===== config.mk =====
export PLATFORM = ihp-sg13g2
export DESIGN_NAME = core_dct_trace_arbiter_flat
export DESIGN_NICKNAME = d
export VERILOG_FILES = /design/src/rtl/core_dct_trace_arbiter_pkg.sv /design/src/rtl/core_dct_trace_arbiter_if.sv /design/src/rtl/core_dct_trace_arbiter_rr_arbiter.sv /design/src/rtl/core_dct_trace_arbiter.sv /design/src/flat_wrapper.sv
export SDC_FILE = /design/constraint.sdc
export NUM_CORES = 1
export LEC_CHECK = 0
export BUFFER_PORTS_ARGS = -buffer_cell sg13g2_buf_2
export CORE_MARGIN = 20
export CORE_UTILIZATION = 55
export DETAILED_ROUTE_END_ITERATION = 12
export GPL_TIMING_DRIVEN = 0
export PLACE_DENSITY_LB_ADDON = 0.08
export SYNTH_ARGS = -nofsm -noshare
export SYNTH_HDL_FRONTEND = slang
export SYNTH_SLANG_ARGS = --single-unit

===== constraint.sdc =====
create_clock -name clk -period 5.8 [get_ports clk]
set_input_delay 0.58 -clock clk [delete_from_list [all_inputs] [get_ports clk]]
set_output_delay 0.58 -clock clk [all_outputs]
set_load 0.02 [all_outputs]

===== src/rtl/core_dct_trace_arbiter_pkg.sv =====
// Shared types and field layout for the core DCT trace arbiter.
package core_trace_pkg;
  typedef enum logic [1:0] {RUN, FULL, FLUSH, DONE} state_e;

  localparam int DCT_W      = 30;
  localparam int CNT_W      = 4;
  localparam int WD_BUF_LSB = 0;
  localparam int WD_CNT_LSB = DCT_W;
  localparam int WD_ID_LSB  = DCT_W + CNT_W;

  typedef struct packed {
    logic [CNT_W-1:0] cnt;
    logic [DCT_W-1:0] dct;
  } slot_t;
endpackage


===== src/rtl/core_dct_trace_arbiter_if.sv =====
// Core request bus plus trace memory write port of the trace arbiter.
interface core_dct_trace_arbiter_if #(
  parameter int NCORES = 6,
  parameter int IDW    = 3,
  parameter int AW     = 10
);
  import core_trace_pkg::*;

  logic [NCORES-1:0]       req_valid;
  logic [NCORES-1:0]       req_ready;
  logic [NCORES*DCT_W-1:0] dct_buffer;
  logic [NCORES*CNT_W-1:0] dct_count;
  logic                    tm_write;
  logic [AW-1:0]           tm_addr;
  logic [IDW+CNT_W+DCT_W-1:0] tm_wdata;
  logic                    tm_ready;

  modport slave (
    input  req_valid, dct_buffer, dct_count, tm_ready,
    output req_ready, tm_write, tm_addr, tm_wdata
  );
  modport master (
    output req_valid, dct_buffer, dct_count, tm_ready,
    input  req_ready, tm_write, tm_addr, tm_wdata
  );
endinterface


===== src/rtl/core_dct_trace_arbiter_rr_arbiter.sv =====
// Round-robin picker: first set request at or after the pointer wins.
module rr_arbiter #(
  parameter int N  = 6,
  parameter int IW = 3
) (
  input  logic [N-1:0]  req,
  input  logic [IW-1:0] ptr,
  output logic [N-1:0]  gnt,
  output logic [IW-1:0] idx,
  output logic          any
);
  import core_trace_pkg::*;

  always_comb begin
    int j;
    gnt = '0;
    idx = '0;
    any = 1'b0;
    j   = 0;
    for (int k = 0; k < N; k++) begin
      j = (int'(ptr) + k) % N;
      if (!any && req[j]) begin
        any    = 1'b1;
        gnt[j] = 1'b1;
        idx    = IW'(j);
      end
    end
  end
endmodule


===== src/rtl/core_dct_trace_arbiter.sv =====
// Per-core one-entry trace slots merged round-robin into one trace memory write port.
module core_dct_trace_arbiter #(
  parameter int NCORES       = 6,
  parameter int IDW          = 3,
  parameter int AW           = 10,
  parameter bit STOP_ON_FULL = 1'b0
) (
  input  logic              clk,
  input  logic              reset,
  input  logic              trace_enable,
  input  logic              trace_clear,
  input  logic              test_ending,
  core_dct_trace_arbiter_if.slave bus,
  output logic              tm_wrapped,
  output logic              tm_full,
  output logic [NCORES-1:0] drop_flag,
  output logic              test_has_ended
);
  import core_trace_pkg::*;

  localparam logic [AW-1:0] ADDR_MAX = '1;

  state_e                  state, state_nx;
  slot_t [NCORES-1:0]      slot;
  logic  [NCORES-1:0]      slot_full, req_arb, gnt;
  logic  [IDW-1:0]         ptr, gidx;
  logic                    gany, can_issue, wr_done, stop_now, clr_pend;

  assign wr_done  = bus.tm_write && bus.tm_ready;
  // Last location accepted while stopping: nothing may follow it into the output register.
  assign stop_now = STOP_ON_FULL && wr_done && (bus.tm_addr == ADDR_MAX) && !clr_pend;
  assign can_issue = (state == RUN || state == FLUSH) && !tm_full && !stop_now &&
                     !trace_clear && (!bus.tm_write || bus.tm_ready);
  assign req_arb  = slot_full & {NCORES{can_issue}};

  rr_arbiter #(.N(NCORES), .IW(IDW)) u_rr (
    .req (req_arb),
    .ptr (ptr),
    .gnt (gnt),
    .idx (gidx),
    .any (gany)
  );

  for (genvar i = 0; i < NCORES; i++) begin : g_lane
    logic [CNT_W-1:0] cnt;
    logic [DCT_W-1:0] dct;
    logic             hs, load, drop_in, drop_held, full_q, flag_q;
    slot_t            data_q;

    assign cnt       = bus.dct_count[CNT_W*i +: CNT_W];
    assign dct       = bus.dct_buffer[DCT_W*i +: DCT_W];
    assign hs        = bus.req_valid[i] && bus.req_ready[i] && trace_enable && (cnt != '0);
    assign load      = hs && (state == RUN) && !trace_clear;
    assign drop_in   = hs && (state == FULL) && !trace_clear;
    assign drop_held = full_q && !trace_clear &&
                       ((state == FULL) || (state == FLUSH && tm_full));

    always_ff @(posedge clk or posedge reset) begin
      if (reset) begin
        full_q <= 1'b0;
        data_q <= '0;
        flag_q <= 1'b0;
      end else if (trace_clear) begin
        full_q <= 1'b0;
        flag_q <= 1'b0;
      end else begin
        if (load) begin
          full_q <= 1'b1;
          data_q <= {cnt, dct};
        end else if (gnt[i] || drop_held) begin
          full_q <= 1'b0;
        end
        if (drop_in || drop_held) flag_q <= 1'b1;
      end
    end

    assign slot_full[i] = full_q;
    assign slot[i]      = data_q;
    assign drop_flag[i] = flag_q;
  end

  // Output register holds its word until the memory takes it.
  always_ff @(posedge clk or posedge reset) begin
    if (reset) begin
      bus.tm_write <= 1'b0;
      bus.tm_wdata <= '0;
    end else if (gany) begin
      bus.tm_write <= 1'b1;
      bus.tm_wdata <= {gidx, slot[gidx]};
    end else if (wr_done) begin
      bus.tm_write <= 1'b0;
    end
  end

  // A clear during a stalled write keeps the old address until that write lands.
  always_ff @(posedge clk or posedge reset) begin
    if (reset) begin
      bus.tm_addr <= '0;
      tm_wrapped  <= 1'b0;
      tm_full     <= 1'b0;
      clr_pend    <= 1'b0;
      ptr         <= '0;
    end else if (trace_clear) begin
      ptr        <= '0;
      tm_wrapped <= 1'b0;
      tm_full    <= 1'b0;
      clr_pend   <= bus.tm_write && !bus.tm_ready;
      if (!(bus.tm_write && !bus.tm_ready)) bus.tm_addr <= '0;
    end else begin
      if (gany) ptr <= (gidx == IDW'(NCORES-1)) ? '0 : gidx + IDW'(1);
      if (wr_done) begin
        clr_pend <= 1'b0;
        if (clr_pend)                   bus.tm_addr <= '0;
        else if (bus.tm_addr != ADDR_MAX) bus.tm_addr <= bus.tm_addr + AW'(1);
        else if (STOP_ON_FULL)          tm_full <= 1'b1;
        else begin
          bus.tm_addr <= '0;
          tm_wrapped  <= 1'b1;
        end
      end
    end
  end

  always_ff @(posedge clk or posedge reset) begin
    if (reset) state <= RUN;
    else       state <= state_nx;
  end

  always_comb begin
    state_nx = state;
    if (trace_clear) state_nx = RUN;
    else begin
      case (state)
        RUN:     if (test_ending) state_nx = FLUSH;
                 else if (stop_now) state_nx = FULL;
        FULL:    if (test_ending) state_nx = FLUSH;
        FLUSH:   if (slot_full == '0 && !bus.tm_write) state_nx = DONE;
        DONE:    state_nx = DONE;
        default: state_nx = RUN;
      endcase
    end
  end

  always_comb begin
    test_has_ended = (state == DONE);
    bus.req_ready  = '0;
    case (state)
      RUN:     bus.req_ready = trace_enable ? (~slot_full | gnt) : '1;
      FULL:    bus.req_ready = '1;
      default: bus.req_ready = '0;
    endcase
  end
endmodule


===== src/flat_wrapper.sv =====
// flat-port wrapper written by rule: the top's interface ports become plain ports
module core_dct_trace_arbiter_flat import core_trace_pkg::*;
#(
  parameter int NCORES       = 6,
  parameter int IDW          = 3,
  parameter int AW           = 10,
  parameter bit STOP_ON_FULL = 1'b0
)
  (clk, reset, trace_enable, trace_clear, test_ending, tm_wrapped, tm_full, drop_flag, test_has_ended, bus_req_valid, bus_dct_buffer, bus_dct_count, bus_tm_ready, bus_req_ready, bus_tm_write, bus_tm_addr, bus_tm_wdata);
  core_dct_trace_arbiter_if #(.NCORES(NCORES), .IDW(IDW), .AW(AW)) bus_i ();
  input  logic clk;
  input  logic reset;
  input  logic trace_enable;
  input  logic trace_clear;
  input  logic test_ending;
  output logic tm_wrapped;
  output logic tm_full;
  output logic [NCORES-1:0] drop_flag;
  output logic test_has_ended;
  input wire logic [$bits(bus_i.req_valid)-1:0] bus_req_valid;
  input wire logic [$bits(bus_i.dct_buffer)-1:0] bus_dct_buffer;
  input wire logic [$bits(bus_i.dct_count)-1:0] bus_dct_count;
  input wire logic [$bits(bus_i.tm_ready)-1:0] bus_tm_ready;
  output wire logic [$bits(bus_i.req_ready)-1:0] bus_req_ready;
  output wire logic [$bits(bus_i.tm_write)-1:0] bus_tm_write;
  output wire logic [$bits(bus_i.tm_addr)-1:0] bus_tm_addr;
  output wire logic [$bits(bus_i.tm_wdata)-1:0] bus_tm_wdata;
  assign bus_i.req_valid = bus_req_valid;
  assign bus_i.dct_buffer = bus_dct_buffer;
  assign bus_i.dct_count = bus_dct_count;
  assign bus_i.tm_ready = bus_tm_ready;
  assign bus_req_ready = bus_i.req_ready;
  assign bus_tm_write = bus_i.tm_write;
  assign bus_tm_addr = bus_i.tm_addr;
  assign bus_tm_wdata = bus_i.tm_wdata;
  core_dct_trace_arbiter #(.NCORES(NCORES), .IDW(IDW), .AW(AW), .STOP_ON_FULL(STOP_ON_FULL)) u_core (.clk(clk), .reset(reset), .trace_enable(trace_enable), .trace_clear(trace_clear), .test_ending(test_ending), .bus(bus_i), .tm_wrapped(tm_wrapped), .tm_full(tm_full), .drop_flag(drop_flag), .test_has_ended(test_has_ended));
endmodule

-- Word-level counts from Yosys, hierarchy flattened
Index checks and enable logic that the tools add are counted.
- magnitude comparators: 13
- add/subtract/negate cells: 7
- reduce and logical (&&, ||, !) cells: 125
- muxes and demuxes: 101
- div/mod/pow operators: 6
- eq/ne operators: 10
- bitwise logic cells: 9
- operators by type and width (cell ; number):
    greater-or-equal comparator 32 x 1 -> 1 bit, second input constant ; 6
    < comparator 32 x 5 -> 1 bit, second input constant ; 6
    modulo 32 x 4 -> 32 bit, second input constant ; 5
    binary-select mux 34 bit (select 3 bit) ; 1
    logical AND 1 bit ; 70
    2-to-1 mux 1 bit ; 61
    2-to-1 mux 10 bit ; 5
    2-to-1 mux 6 bit ; 7
    bitwise OR 6 bit ; 6
    2-to-1 mux 34 bit ; 1
    modulo 4 x 4 -> 32 bit, second input constant ; 1
    2-to-1 mux 3 bit ; 9
    nonzero test 4 bit ; 6
    binary-select mux 1 bit (select 3 bit) ; 6
    demux 1 bit (select 3 bit) ; 6
    nonzero test 2 bit ; 9
    nonzero test 3 bit ; 6
    AND reduction 2 bit ; 8
    logical OR 1 bit ; 14
    case mux 6 bit (2 select lines) ; 1
    adder 10 x 1 -> 10 bit, second input constant ; 1
    != test 10 bit, second input constant ; 1
    adder 3 x 2 -> 4 bit, second input constant ; 2
    adder 3 x 3 -> 4 bit, second input constant ; 2
    other kinds (19) ; 31
- bits in registers: 271
- input port bits: 216
- output and inout bits: 63
- word-level logic and storage cells: 302

-- Longest topological paths before layout
Gate-level depths: netlist of run 1.
- depth in word-level cells: 35
- depth in mapped cells: 17
- mapped depth without buffers: 10

-- Hierarchy
Synthesis of run 1 repeated with hierarchy kept, for this count alone.
- cells, all modules: 1029
- area total of the unflattened synthesis: 24384.1 µm²
- by module, submodules not included (module ; sequential area each (µm²) ; cells each ; times used ; area an instance (µm²)):
    core_dct_trace_arbiter ; 13276.0 ; 876 ; 1 ; 22669.6
    rr_arbiter ; 0.0 ; 153 ; 1 ; 1714.5

-- Least setup slack after synthesis of run 1
Ideal clock, no wire load.
- path type: input to output
- from: in trace_clear
- to: out bus_req_ready[1]
- required time: 5.220 ns
- arrival: 2.103 ns
- path slack: 3.117 ns
- buffers on the path: 4
- stages on the path: 14
- cells stage by stage: buf_8 > nor2_2 > buf_4 > nand3_1 > a22oi_1 > and4_1 > buf_4 > or3_1 > a21oi_1 > or4_1 > buf_2 > nand3b_1 > nand3_1 > and2_1
- longest elaborated chain between the ends: 26
- elaborated cells on any way between the ends: 51
- those cells by class: mux (31); bitwise (7); reduce/logical (13)
- ends and longest elaborated chain (what ; RTL line ; RTL):
    start, declared ; flat_wrapper.sv:14 ; input logic trace_clear;
    zero test 1 bit * ; core_dct_trace_arbiter.sv:33 ; !trace_clear && (!bus.tm_write || bus.tm_ready);
    logical AND 1 bit * ; core_dct_trace_arbiter.sv:32 ; assign can_issue = (state == RUN || state == FLUSH) && !tm_full && !stop_now &&
    logical AND 1 bit * ; core_dct_trace_arbiter.sv:33 ;
    AND 6 bit * ; core_dct_trace_arbiter.sv:34 ; assign req_arb = slot_full & {NCORES{can_issue}};
    binary-select mux 1 bit (select 3 bit) ; core_dct_trace_arbiter_rr_arbiter.sv:22 ; if (!any && req[j]) begin
    2-to-1 mux 1 bit (not written as such) (2 in a row) ; core_dct_trace_arbiter_rr_arbiter.sv:22 ;
    2-to-1 mux 1 bit ; core_dct_trace_arbiter_rr_arbiter.sv:22 ;
    zero test 1 bit ; core_dct_trace_arbiter_rr_arbiter.sv:22 ;
    [9 not listed] ; -- ;
    logical AND 1 bit ; core_dct_trace_arbiter_rr_arbiter.sv:22 ;
    2-to-1 mux 1 bit ; core_dct_trace_arbiter_rr_arbiter.sv:22 ;
    zero test 1 bit ; core_dct_trace_arbiter_rr_arbiter.sv:22 ;
    logical AND 1 bit ; core_dct_trace_arbiter_rr_arbiter.sv:22 ;
    2-to-1 mux 6 bit * ; core_dct_trace_arbiter_rr_arbiter.sv:22 ;
    bitwise OR 6 bit * ; core_dct_trace_arbiter.sv:148 ; RUN: bus.req_ready = trace_enable ? (~slot_full | gnt) : '1;
    2-to-1 mux 6 bit * ; core_dct_trace_arbiter.sv:148 ;
    case mux 6 bit (2 select lines) * ; core_dct_trace_arbiter.sv:147 ; case (state)
    end, declared ; flat_wrapper.sv:24 ; output wire logic [$bits(bus_i.req_ready)-1:0] bus_req_ready;
Mark *: on every way between the ends. The rest lies on a longest branch, timed or not. The select of a mux whose other input is x is not followed.

-- Worst setup path in the final report of run 1
Same ends and word-level chain as after synthesis.

==> metrics.cfg, run 1 <==
[status]
status=complete, no violations

[floorplanning]
die_w_um=250
fp.dieH_um=250
num_rows=54
core-area_sq_um=42800
initial_core_util=0.567
ios=279
die_area_sq_um=62500
tap_cells=0

[pwr]
static-leakage-power_nw=1060
clkPwrFrac=0.208
switching_share=0.268
powerDensity_nw_per_um2=273
p_int_mw=5.91
vdd_drop_max_mv=4.06
seq_power_share=0.453
combPwrFrac=0.339
p_sw_mw=2.16

[synthesis]
synth.top_cell.area_share=0.547
ys_seq_area_frac=0.547
synthTopCellsByCount=mux2_1, dfrbpq_1, nand2_1
synth_seq_cells=271
synth-warning-count=1
synth_flop_cell=dfrbpq_1
synth_area_leaders=dfrbpq_1, mux2_1, nand2_1
syn_area_sq_um=24300
syn_area_per_cell_sq_um=22.0
yosys.area.top_type=dfrbpq_1
synth_most_common_cell=mux2_1
synth_nets=1321
synth.distinct_cells=38
netlist_instances=1105

[route]
first_pass_iters=5
drt_wl_total_um=58800
wl_per_cell_um=38.3
drc_errors=0
viasPerCell=6.47
ant_nets=0
drt_iter0_markers=534
vias=9934

[final_layout]
final_core_utilization=0.690
layout.cells.non_filler=1535
fin_nets=1746
syn2layout_area_growth_pct=21.8
n_antenna_cell=0
drive_above_1_share=0.261

[clocking]
tritoncts=done
cts_sinks=271
cts_hold_buf=0
clock_latency_ns=0.31
cts_setup_buffers=0
cts_root_buffer=buf_8
clk_pin_slew_ns=0.03
cts_buffer_depth=3
htree_levels=3
cts_inserted_buffers=43
postCtsResizedCells=0

[placement]
dp_cells=1485
finalWeightedCongestion=0.565
portBuffers=275
dp_hpwl_um=47200

[hold_path]
hold_path_class=reg -> reg

[critical_path]
cp-start-kind=primary input
critPathMaxFanout=8
critical_path_required_ns=5.22
path_class=in -> out
worstPathArrival_ns=3.10
end_kind=output pin

[sta]
max_freq_mhz=272
finalSetupViolCount=0
maxSlewViolCount=0
hold_viol=0
drv_fanout=0
layout_min_cycle_time_ns=3.68
tightest_slew_ns=0.400
grt_setup_unrepaired=no
skew_ns=0.00848
tns_ns=0
whs_ns=0.284
period_share=0.634
slew_headroom=0.841

[global_route]
grt_util_metal3=0.212
use_metal4=0.00427
grt_pass1_wl_um=85700
busiest_layer=Metal2
grt_pass1_vias=10900
grt_max_degree=9
grt_overflow_total=0
grt.total_usage=0.124
grt.metal2_usage=0.285
antenna_found_initial=0

[job]
drv_cap=0

per-layer routing:
metal   vias to the layer above  routed length, um
Metal3                      271              28000
Metal4                       11               1840
Metal2                     4632              28900
Metal5                        -                 69
Metal1                     5020                  -
path summary, 6_finish.rpt:
path / to / from / depth (start not counted) / slack, ns
worst max-delay path: bus_req_ready[1] / trace_clear / 18 / 2.12
worst min-delay path: u_core.g_lane[3].flag_q / u_core.g_lane[3].flag_q / 2 / 0.28
worst max register to register: u_core.bus.tm_wdata[15] / u_core.ptr[2] / 19 / 2.53
worst min register to register: u_core.g_lane[3].flag_q / u_core.g_lane[3].flag_q / 2 / 0.28
max in group asynchronous: u_core.g_lane[0].data_q[31] / reset / 7 / 3.99
min in group asynchronous: u_core.g_lane[5].data_q[27] / reset / 4 / 0.96
layout by cell type (no fill, tap or decap), types with 4 or more instances in the layout:
cell | netlist | final
nor2_1 | 27 | 27
nor3_1 | 13 | 13
o21ai_1 | 36 | 36
a22oi_1 | 34 | 34
a21oi_2 | 4 | 4
and3_1 | 6 | 6
xor2_1 | 5 | 5
nand2_1 | 91 | 91
or4_1 | 4 | 4
nand2b_1 | 6 | 6
a21oi_1 | 24 | 24
and4_1 | 6 | 6
a21o_1 | 7 | 7
buf_8 | 12 | 21
mux2_1 | 319 | 319
nand3_1 | 43 | 43
a221oi_1 | 18 | 18
inv_1 | 26 | 27
buf_1 | 31 | 136
buf_4 | 20 | 20
buf_16 | 3 | 43
and2_1 | 15 | 15
nand4_1 | 8 | 8
nor2b_1 | 16 | 16
buf_2 | 28 | 303
nor4_1 | 12 | 12
dfrbpq_1 | 271 | 271
cell families after synthesis:
group | after synthesis | share of synthesized area
buffers and inverters | 121 | 0.0551
XOR/XNOR | 7 | 0.00419
flip-flops | 271 | 0.547
AND/OR/NAND/NOR | 260 | 0.0954
other | 1 | 0.000299
multiplexers | 322 | 0.243
AO/OA/AOI/OAI | 123 | 0.0545
metrics by stage:
stage / area (sq um) / worst slack [ns] / power, mW
detailed placement: 27500 / 2.08 / 6.39
floorplan: 24300 / 0.437 / 5.54
finish: 29500 / 2.12 / 8.06
global placement: 26800 / -1.44 / 6.29
CTS: 29500 / 2.19 / 8.07
global route: 29500 / 1.97 / 8.42
critical path, cell delays in order:
cell	delay [ns]
buf_8	0.06
buf_1	0.20
nor2_2	0.10
buf_4	0.11
buf_1	0.15
nand3_1	0.13
a22oi_1	0.13
nand4_1	0.18
buf_4	0.13
buf_1	0.15
nand3_1	0.12
a21oi_2	0.08
or4_1	0.21
buf_2	0.12
nand3b_1	0.29
nand3_1	0.12
and2_1	0.11
buf_2	0.10
power by group through the flow:
stage               combinational, mW  sequential [mW]  clock (mW)
floorplan                        1.82             3.72           0
global placement                 2.57             3.72           0
detailed placement               2.72             3.67           0
CTS                              2.74             3.66        1.68
global route                     2.97             3.70        1.75
finish                           2.73             3.65        1.68
state kept, by name (all words and copies together) (netlist names):
name,flops
u_core.bus.tm_addr,10
u_core.bus.tm_wdata,37
u_core.bus.tm_write,1
u_core.clr_pend,1
u_core.g_lane.data_q,204
u_core.g_lane.flag_q,6
u_core.g_lane.full_q,6
u_core.ptr,3
u_core.state,2
u_core.tm_wrapped,1
final cells by class:
cell class / count / area (sq um)
buffer: 94 / 1190
multi-input combinational: 712 / 9640
tie: 1 / 7.26
clock inverter: 1 / 5.44
clock buffer: 49 / 2030
timing repair buffer: 380 / 3260
fill: 1924 / 13300
sequential: 271 / 13300
inverter: 27 / 149
(Power assumes the default switching activity.)
==> inputs of run 2 (changes only) <==
- CORE_UTILIZATION: 55 -> 51
- clock period: 5.8 -> 3.3 ns (I/O delays scaled with it)
==> metrics.cfg, run 2 (synthesis results as in run 1) <==
[final_layout]
largest_register_ffs=204
drive_above_1_share=0.264
seq_area_sq_um=13300
final_cell_mix=mux2_1, buf_2, dfrbpq_1, buf_1, nand2_1
regMostFlops=u_core.g_lane.data_q
fillers=2188
multi_input_area_sq_um=9640
fin_nets=1752
n_antenna_cell=0
reg_top3=u_core.g_lane.data_q (204), u_core.bus.tm_wdata (37), u_core.bus.tm_addr (10)
layout_commonest_cell=mux2_1
syn2layout_area_growth_pct=22.1

[floorplanning]
initial_core_util=0.526
die_w_um=258
ios=279
die_area_sq_um=66600
num_rows=56
core-area_sq_um=46100
fp.dieH_um=258
tap_cells=0

[hold_path]
hold_start=test_ending
hold_path_class=in -> reg
worstHoldPathCells=3
min_to=u_core.state[1]

[pwr]
clkPwrFrac=0.206
p_sw_mw=3.84
powerDensity_nw_per_um2=482
combPwrFrac=0.344
switching_share=0.269
vdd_drop_max_mv=7.03
p_int_mw=10.4
seq_power_share=0.450
static-leakage-power_nw=1270

[clocking]
cts_inserted_buffers=43
cts_root_buffer=buf_8
clk_pin_slew_ns=0.03
cts_hold_buf=0
tritoncts=done
clock_latency_ns=0.31
htree_levels=3
cts_buffer_depth=3
cts_sinks=271

[route]
drt_wl_total_um=60000
vias=10200
drc_errors=0
drt_iter0_markers=604
ant_nets=0
first_pass_iters=4
viasPerCell=6.59
wl_per_cell_um=38.9

[sta]
max_freq_mhz=321
setup_slack_ns=0.189
skew_ns=0.0139
maxSlewViolCount=0
tns_ns=0
tightest_slew_ns=0.429
period_share=0.943
slew_headroom=0.829
layout_min_cycle_time_ns=3.11
finalSetupViolCount=0
drv_fanout=0
hold_viol=0

[placement]
dp_hpwl_um=48300
pre_cts_slack_ns=-0.184
portBuffers=275
finalWeightedCongestion=0.557

[global_route]
grt_pass1_wl_um=86100
antenna_found_initial=0
grt_pass1_vias=11000
grt.total_usage=0.116
grt_max_degree=9
grt_overflow_total=0

[critical_path]
rrSetupSlack_ns=0.19
path_class=reg -> reg
cp-start-kind=flip-flop
critPathMaxFanout=8
r2r_cells=19
r2r-end=u_core.g_lane[1].data_q[10]
end_kind=flip-flop
worstPathArrival_ns=3.29
critPathLaunch=u_core.ptr[2]
critical_path_required_ns=3.48
r2r_start=u_core.ptr[2]

[status]
status=complete, no violations

[job]
drv_cap=0

[run 2: critical path, cell delays in order (launching register included)]
cell and delay, ns:
dfrbpq_1 0.18, buf_8 0.08, buf_8 0.07, buf_1 0.18, nand2b_1 0.18, nor2_1 0.15, a22oi_1 0.12, nand4_1 0.10
buf_4 0.12, buf_1 0.17, mux2_1 0.20, a22oi_1 0.13, and4_1 0.26, nand3b_1 0.13, buf_4 0.12, a21oi_2 0.08
buf_8 0.12, buf_16 0.09, buf_1 0.25, mux2_1 0.23
[run 2: repair_timing]
action,CTS,global route
setup endpoints to repair,0,42
gates resized for setup,0,4
setup buffers,0,4
hold endpoints to repair,0,0
[run 2: power groups by stage]
stage | sequential, mW | combinational, mW | clock, mW
2_1_floorplan | 6.48 | 3.21 | 0
3_3_place_gp | 6.49 | 4.54 | 0
3_5_place_dp | 6.46 | 4.81 | 0
4_1_cts | 6.43 | 4.83 | 2.96
5_1_grt | 6.51 | 5.31 | 3.07
6_report | 6.43 | 4.91 | 2.95
[run 2: layout make-up]
class,count,area share
timing repair buffer,386,0.112
multi-input combinational,712,0.325
clock buffer,49,0.0684
sequential,271,0.448
tie,1,0.000245
clock inverter,1,0.000184
inverter,27,0.00508
buffer,94,0.0401
[run 2: worst max path at each step]
stage	end	slack, ns	depth (start not counted)
6_report	u_core.g_lane[1].data_q[10]	0.19	19
5_1_grt	u_core.g_lane[1].data_q[6]	-0.02	21
4_1_cts	u_core.bus.tm_wdata[5]	0.07	20
3_5_place_dp	u_core.bus.tm_wdata[4]	-0.18	21
3_3_place_gp	u_core.g_lane[5].data_q[17]	-0.67	2
2_1_floorplan	u_core.bus.tm_addr[0]	0.45	1
[run 2: layer usage]
| metal | GRT usage | vias up | wire, um |
|---|---|---|---|
| Metal5 | 0 | - | 49 |
| Metal4 | 0.000523 | 6 | 1390 |
| Metal3 | 0.196 | 213 | 28300 |
| Metal2 | 0.275 | 4912 | 30200 |
| Metal1 | - | 5031 | - |
[run 2: metrics by stage]
step	std cells	cell area [sq um]	power (mW)	hold slack, ns	util
after floorplan	1105	24300	9.69	0.260	-
after global placement	1380	26800	11.0	0.274	0.580
after detailed placement	1487	27500	11.3	0.282	0.597
after CTS	1537	29600	14.2	0.178	0.641
after global routing	1541	29600	14.9	0.170	0.642
final	1541	29600	14.3	0.204	0.642
==> inputs of run 3 (changes only) <==
- BUFFER_PORTS_ARGS: -buffer_cell sg13g2_buf_2 -> -buffer_cell sg13g2_buf_1
==> metrics.cfg, run 3 (synthesis results as in run 1) <==
[status]
status=complete, no violations

[route]
ant_nets=0
drt_wl_total_um=60200
viasPerCell=6.50
wl_per_cell_um=39.1
vias=10000
drt_iter0_markers=556
first_pass_iters=5
drc_errors=0

[critical_path]
critPathLaunch=trace_clear
crit_family=buffers and inverters
crit_end=bus_req_ready[1]
r2r_start=u_core.ptr[2]
cp-start-kind=primary input
path_cells=buf_8 -> buf_1 -> nor2_2 -> buf_4 -> buf_1 -> nand3_1 -> a22oi_1 -> nand4_1 -> buf_4 -> buf_1 -> nand3_1 -> a21oi_1 -> or4_1 -> buf_2 -> nand3b_1 -> buf_4 -> nand3_1 -> and2_1 -> buf_1
r2r_cells=21
worstPathArrival_ns=2.78
crit_slowest_cell=buf_1
rrSetupSlack_ns=0.22
cp_num_cells=19
critical_path_required_ns=2.97
crit_path_frequent_cell=buf_1
r2r-end=u_core.g_lane[1].data_q[33]
path_class=in -> out
critPathMaxStageDelay_ns=0.21
critPathMaxFanout=8
path_buf_inv=9
end_kind=output pin

[final_layout]
layout.cells.non_filler=1541
layout_commonest_cell=buf_1
stdcell_area_sq_um=29100
regMostFlops=u_core.g_lane.data_q
final_cell_mix=buf_1, mux2_1, dfrbpq_1, nand2_1
reg_top3=u_core.g_lane.data_q (204), u_core.bus.tm_wdata (37), u_core.bus.tm_addr (10)
drive_above_1_share=0.0863
syn2layout_area_growth_pct=20.0
largest_register_ffs=204
fin_nets=1752
n_antenna_cell=0

[floorplanning]
fp.dieH_um=258
tap_cells=0
die_w_um=258
initial_core_util=0.526
core-area_sq_um=46100
num_rows=56
die_area_sq_um=66600
ios=279

[pwr]
static-leakage-power_nw=1280
powerDensity_nw_per_um2=487
vdd_drop_max_mv=15.3

[placement]
finalWeightedCongestion=0.557
dpl-instance-area_sq_um=27000
dp_hpwl_um=48600
portBuffers=275
dp_cells=1488

[sta]
max_freq_mhz=321
period_share=0.943
drv_fanout=0
layout_min_cycle_time_ns=3.11
maxSlewViolCount=0
finalSetupViolCount=0
whs_ns=0.202
tightest_slew_ns=0.352
skew_ns=0.0192
hold_viol=0
slew_headroom=0.860
tns_ns=0

[job]
drv_cap=0

[clocking]
cts_sinks=271
tritoncts=done
cts_root_buffer=buf_8
clock_latency_ns=0.31
cts_hold_buf=0
cts_inserted_buffers=43
cts_buffer_depth=3
clk_pin_slew_ns=0.03
htree_levels=3

[global_route]
grt_pass1_wl_um=86500
grt.total_usage=0.117
grt_pass1_vias=10700
grt_overflow_total=0
grt_max_degree=9
antenna_found_initial=0

[hold_path]
hold_path_class=in -> reg

## run 3: changes by cell type in the layout (fill, tap and decap cells not counted)
cell and change:
nand2b_1 -1, buf_8 -1, buf_1 +275, nand2b_2 +1, buf_2 -274
## run 3: metrics by stage
step           power (mW)  utilization  setup slack [ns]
4_1_cts              14.2        0.630            0.0639
5_1_grt              14.8        0.631           -0.0260
3_3_place_gp         10.9        0.569            -0.641
2_1_floorplan        9.69            -             0.448
6_report             14.2        0.631             0.187
3_5_place_dp         11.2        0.586            -0.181
## run 3: how the worst min path moves through the flow
stage | start | end | slack, ns | cells past startpoint
final | test_ending | u_core.state[1] | 0.20 | 3
after detailed placement | u_core.g_lane[3].flag_q | u_core.g_lane[3].flag_q | 0.27 | 2
after global placement | u_core.g_lane[3].flag_q | u_core.g_lane[3].flag_q | 0.28 | 2
after CTS | test_ending | u_core.state[1] | 0.18 | 3
after global routing | bus_dct_buffer[78] | u_core.g_lane[2].data_q[18] | 0.17 | 2
after floorplan | u_core.g_lane[3].flag_q | u_core.g_lane[3].flag_q | 0.26 | 2
## run 3: routing by layer
layer,up-vias,wire (um),GRT usage,share of wire
Metal4,2,1240,0.000196,0.021
Metal3,220,28200,0.196,0.47
Metal2,4751,30800,0.281,0.51
Metal5,-,1,0,0.000017
Metal1,5048,-,-,-
## run 3: area by class of cell
cell class,instances,area [sq um]
Fill cell,2234,17000
Sequential cell,271,13300
Multi-Input combinational cell,712,9650
Timing Repair Buffer,386,2820
Clock buffer,49,2030
Buffer,94,1190
Inverter,27,151
Tie cell,1,7.26
Clock inverter,1,5.44
## run 3: worst register-to-register path: stages (launching register included)
cell and delay (ns):
dfrbpq_1 0.18, buf_8 0.08, buf_8 0.06, buf_1 0.18, nand2b_1 0.12, buf_2 0.12
nor2_1 0.05, a22oi_1 0.11, nand4_1 0.19, buf_4 0.13, buf_1 0.16, nand3_1 0.10
a21oi_1 0.11, or4_1 0.21, buf_2 0.13, nand3b_1 0.14, buf_4 0.12, a21oi_2 0.09
buf_8 0.12, buf_16 0.09, buf_1 0.24, mux2_1 0.23
## run 3: power breakdown
group,switching (mW),internal (mW),total [mW]
Combinational,2.45,2.35,4.80
Clock,1.00,1.95,2.96
Sequential,0.391,6.03,6.43
Total,3.84,10.3,14.2
## run 3: what timing repair did
item                                    in CTS  in global routing
gates resized for setup                      0                  5
setup buffers                                0                  3
endpoints found under the setup margin       0                 52
